File: src/rtl/moore_4_detector_pkg.sv
// moore_4_detector_pkg: state encoding, target pattern and next-state function for the 1011 detector
package moore_4_detector_pkg;

    localparam int STATE_W = 3;
    localparam logic [3:0] PATTERN = 4'b1011;

    typedef enum logic [STATE_W-1:0] {S0, S1, S2, S3, S4} state_t;

    // Encodings 5..7 fall into default and recover to S0
    function automatic state_t next_state(state_t s, logic b, logic overlap);
        case (s)
            S0:      return (b == PATTERN[3]) ? S1 : S0;
            S1:      return (b == PATTERN[2]) ? S2 : S1;
            S2:      return (b == PATTERN[1]) ? S3 : S0;
            S3:      return (b == PATTERN[0]) ? S4 : S2;
            S4:      return b ? S1 : (overlap ? S2 : S0);
            default: return S0;
        endcase
    endfunction

endpackage

File: src/rtl/moore_4_detector_if.sv
// moore_4_detector_if: serial bit in, registered detect flag out
interface moore_4_detector_if;
    logic sample;
    logic detect;
    modport master (output sample, input detect);
    modport slave (input sample, output detect);
endinterface

File: src/rtl/moore_4_detector.sv
// moore_4_detector: Moore FSM flagging each serial occurrence of 1011 with a one-cycle pulse
module moore_4_detector
    import moore_4_detector_pkg::*;
#(
    parameter logic OVERLAP = 1'b1
) (
    input logic clk,
    input logic rst_n,
    moore_4_detector_if.slave bus
);
    state_t state;
    state_t nxt;

    assign nxt = next_state(state, bus.sample, OVERLAP);

    // detect is a flop mirroring state==S4, so it never glitches
    always_ff @(posedge clk or negedge rst_n) begin
        if (!rst_n) begin
            state <= S0;
            bus.detect <= 1'b0;
        end else begin
            state <= nxt;
            bus.detect <= (nxt == S4);
        end
    end
endmodule

File: src/flat_wrapper.sv
// flat-port wrapper written by rule: the top's interface ports become plain ports
module moore_4_detector_flat import moore_4_detector_pkg::*;
#(
    parameter logic OVERLAP = 1'b1
)
  (clk, rst_n, bus_sample, bus_detect);
  moore_4_detector_if bus_i ();
  input logic clk;
  input logic rst_n;
  input wire logic [$bits(bus_i.sample)-1:0] bus_sample;
  output wire logic [$bits(bus_i.detect)-1:0] bus_detect;
  assign bus_i.sample = bus_sample;
  assign bus_detect = bus_i.detect;
  moore_4_detector #(.OVERLAP(OVERLAP)) u_core (.clk(clk), .rst_n(rst_n), .bus(bus_i));
endmodule
File: config.mk
export PLATFORM = ihp-sg13g2
export DESIGN_NAME = moore_4_detector_flat
export DESIGN_NICKNAME = d
export VERILOG_FILES = /design/src/rtl/moore_4_detector_pkg.sv /design/src/rtl/moore_4_detector_if.sv /design/src/rtl/moore_4_detector.sv /design/src/flat_wrapper.sv
export SDC_FILE = /design/constraint.sdc
export NUM_CORES = 1
export LEC_CHECK = 0
export ABC_CLOCK_PERIOD_IN_PS = 800
export BUFFER_PORTS_ARGS = -buffer_cell sg13g2_buf_4
export CORE_AREA = 35 35 98 101
export DETAILED_ROUTE_END_ITERATION = 10
export DIE_AREA = 0 0 133 136
export PLACE_DENSITY = 0.3
export SKIP_CTS_REPAIR_TIMING = 1
export SYNTH_ARGS = -nofsm -noshare
export SYNTH_HDL_FRONTEND = slang
export SYNTH_SLANG_ARGS = --single-unit
File: constraint.sdc
create_clock -name clk -period 0.8 [get_ports clk]
set_clock_uncertainty 0.1 [all_clocks]
set_input_delay 0.08 -clock clk [delete_from_list [all_inputs] [get_ports clk]]
set_output_delay 0.08 -clock clk [all_outputs]
set_load 0.01 [all_outputs]
==> flow_summary.yaml <==
placement:
  portBuffers: 3
  gp_congestion: 0.473
timing:
  tightest_slew_ps: 111
  finalHoldViolations: 0
  drv_fanout: 0
  maxSlewHeadroom_pct: 95.6
  finalSetupViolCount: 0
  whs_ps: 9.25
  fmax_ghz: 1.37
  min_period_ps: 728
  drv_slew: 0
  setup_tns_ps: 0
  period_share_pct: 90.9
  rsz0062_at_grt: "false"
clocking:
  numCtsBuffers: 3
  clk_path_buf_depth: 2
  path_clk_slew_ps: 30
  tritoncts: "built"
  cts.sinks: 3
  htreeDepth: 1
  insertion_delay_ps: 130
  cts_root_buf: "buf_2"
floorplanning:
  row_count: 16
  initial_core_util_pct: 6.44
  tap_cells: 0
  die-height_um: 136
  core_area_sq_mm: 0.00380
  ios: 4
  dieArea_sq_mm: 0.0181
  fp.dieW_um: 133
critical_path:
  crit_fanout: 6
  ff2ff_setup_slack_ps: 70
  setup.worst_path.end_class: "flop"
  worstPathRequired_ps: 710
  crit_type: "reg2reg"
  cp-start-kind: "flop"
  cp_data_arrival_time_ps: 640
  ff2ff_path_depth: 3
logic_synthesis:
  synth_nets: 16
  avgSynthCellArea_sq_um: 18.8
  synth_mux_area_share_pct: 7.41
  yosys.cell_types.count: 9
  ys_seq_area_share_pct: 60.0
  synthXorXnorAreaFrac_pct: 0
  ys_warn_count: 1
  synthCells: 13
  synth-seq-cells: 3
  synth-compound-area-share_pct: 11.1
  synth_comb_area_leader: "simple AND/OR/NAND/NOR gates"
  synthSimpleGateAreaFrac_pct: 17.0
  synth_area_sq_um: 245
drt:
  drt_wl_total_um: 555
  drt-vias-per-instance: 5.10
  drc: 0
  vias: 102
  detail_route.iter0.violations: 0
  ant_nets: 0
  drt_first_pass_iters: 1
  wl_per_cell_um: 27.8
power:
  power.leakage_nw: 216
  power_uw: 379
  ir_drop_v: 0.00202
  cellPowerDensity_mw_per_mm2: 1180
cells_and_area:
  drive_gt1_share_pct: 35.0
  syn_to_final_growth_pct: 31.1
  post-route-util_pct: 8.44
  final_cell_mix: "inv_1 (3), buf_2 (3), buf_4 (3), dfrbpq_1 (3), o21ai_1 (2)"
  diodes: 0
  nets: 24
min_path:
  hold_depth: 3
  hp-class: "in2reg"
grt:
  overflow: 0
  grtUsageTotal_pct: 0.520
  first_global_vias: 107
  grt_max_degree: 7
  grt_pass1_wl_um: 741
  antenna_found_initial: 0
job:
  cap_violations: 0
status:
  outcome: "finished clean"
-- report_power, final --
part | internal (mW) | switching (mW)
sequential | 0.217 | 0.00883
combinational | 0.0172 | 0.0106
clock | 0.0768 | 0.0477
total | 0.311 | 0.0671
-- cell type report --
class	count	area, sq um
clock buffers	3	27.2
flip-flops and latches	3	147
multi-input cells	8	87.1
inverters	2	10.9
repair buffers	3	43.5
fillers	304	3480
clock inverters	1	5.44
-- sequential cells by signal (all words and copies together) (netlist names) --
register and count:
u_core.state 2, u_core.bus.detect 1
-- metrics by stage --
stage | cells | instance area (sq um) | setup WS (ps)
5_1_grt | 20 | 321 | 41.6
3_3_place_gp | 16 | 288 | 106
6_report | 20 | 321 | 72.4
3_5_place_dp | 16 | 288 | 86.4
4_1_cts | 20 | 321 | 73.8
2_1_floorplan | 13 | 245 | 103
-- final timing paths --
kind                              startpoint                end
setup reg to reg           u_core.bus.detect    u_core.state[1]
hold reg to reg              u_core.state[1]    u_core.state[1]
hold / removal                    bus_sample    u_core.state[0]
setup / recovery           u_core.bus.detect    u_core.state[1]
min in group asynchronous              rst_n    u_core.state[0]
max in group asynchronous              rst_n  u_core.bus.detect
-- worst max-delay path: stages (launching register included) --
cell      delay (ps)
dfrbpq_1         230
nand2b_1          80
mux2_1           120
o21ai_1           70
-- kinds of logic after synthesis --
logic type | count (synthesis)
buf+inv | 2
compound gates | 3
mux | 1
simple gates | 4
flops | 3
-- synthesized netlist by cell type --
cell / number / share of area, %
nor2_1: 1 / 3.0
o21ai_1: 2 / 7.4
nand2b_1: 1 / 3.7
and4_2: 1 / 6.7
a21oi_1: 1 / 3.7
inv_1: 2 / 4.4
dfrbpq_1: 3 / 60
mux2_1: 1 / 7.4
nand3_1: 1 / 3.7
-- routing by layer --
metal   vias up  GRT usage (%)  wire [um]
Metal1       60              -          -
Metal2       42          0.887        217
Metal3        0           1.15        338
Metal4        0              0          0
Metal5        -              0          0
No activity file was read; power rests on OpenSTA's default activity.
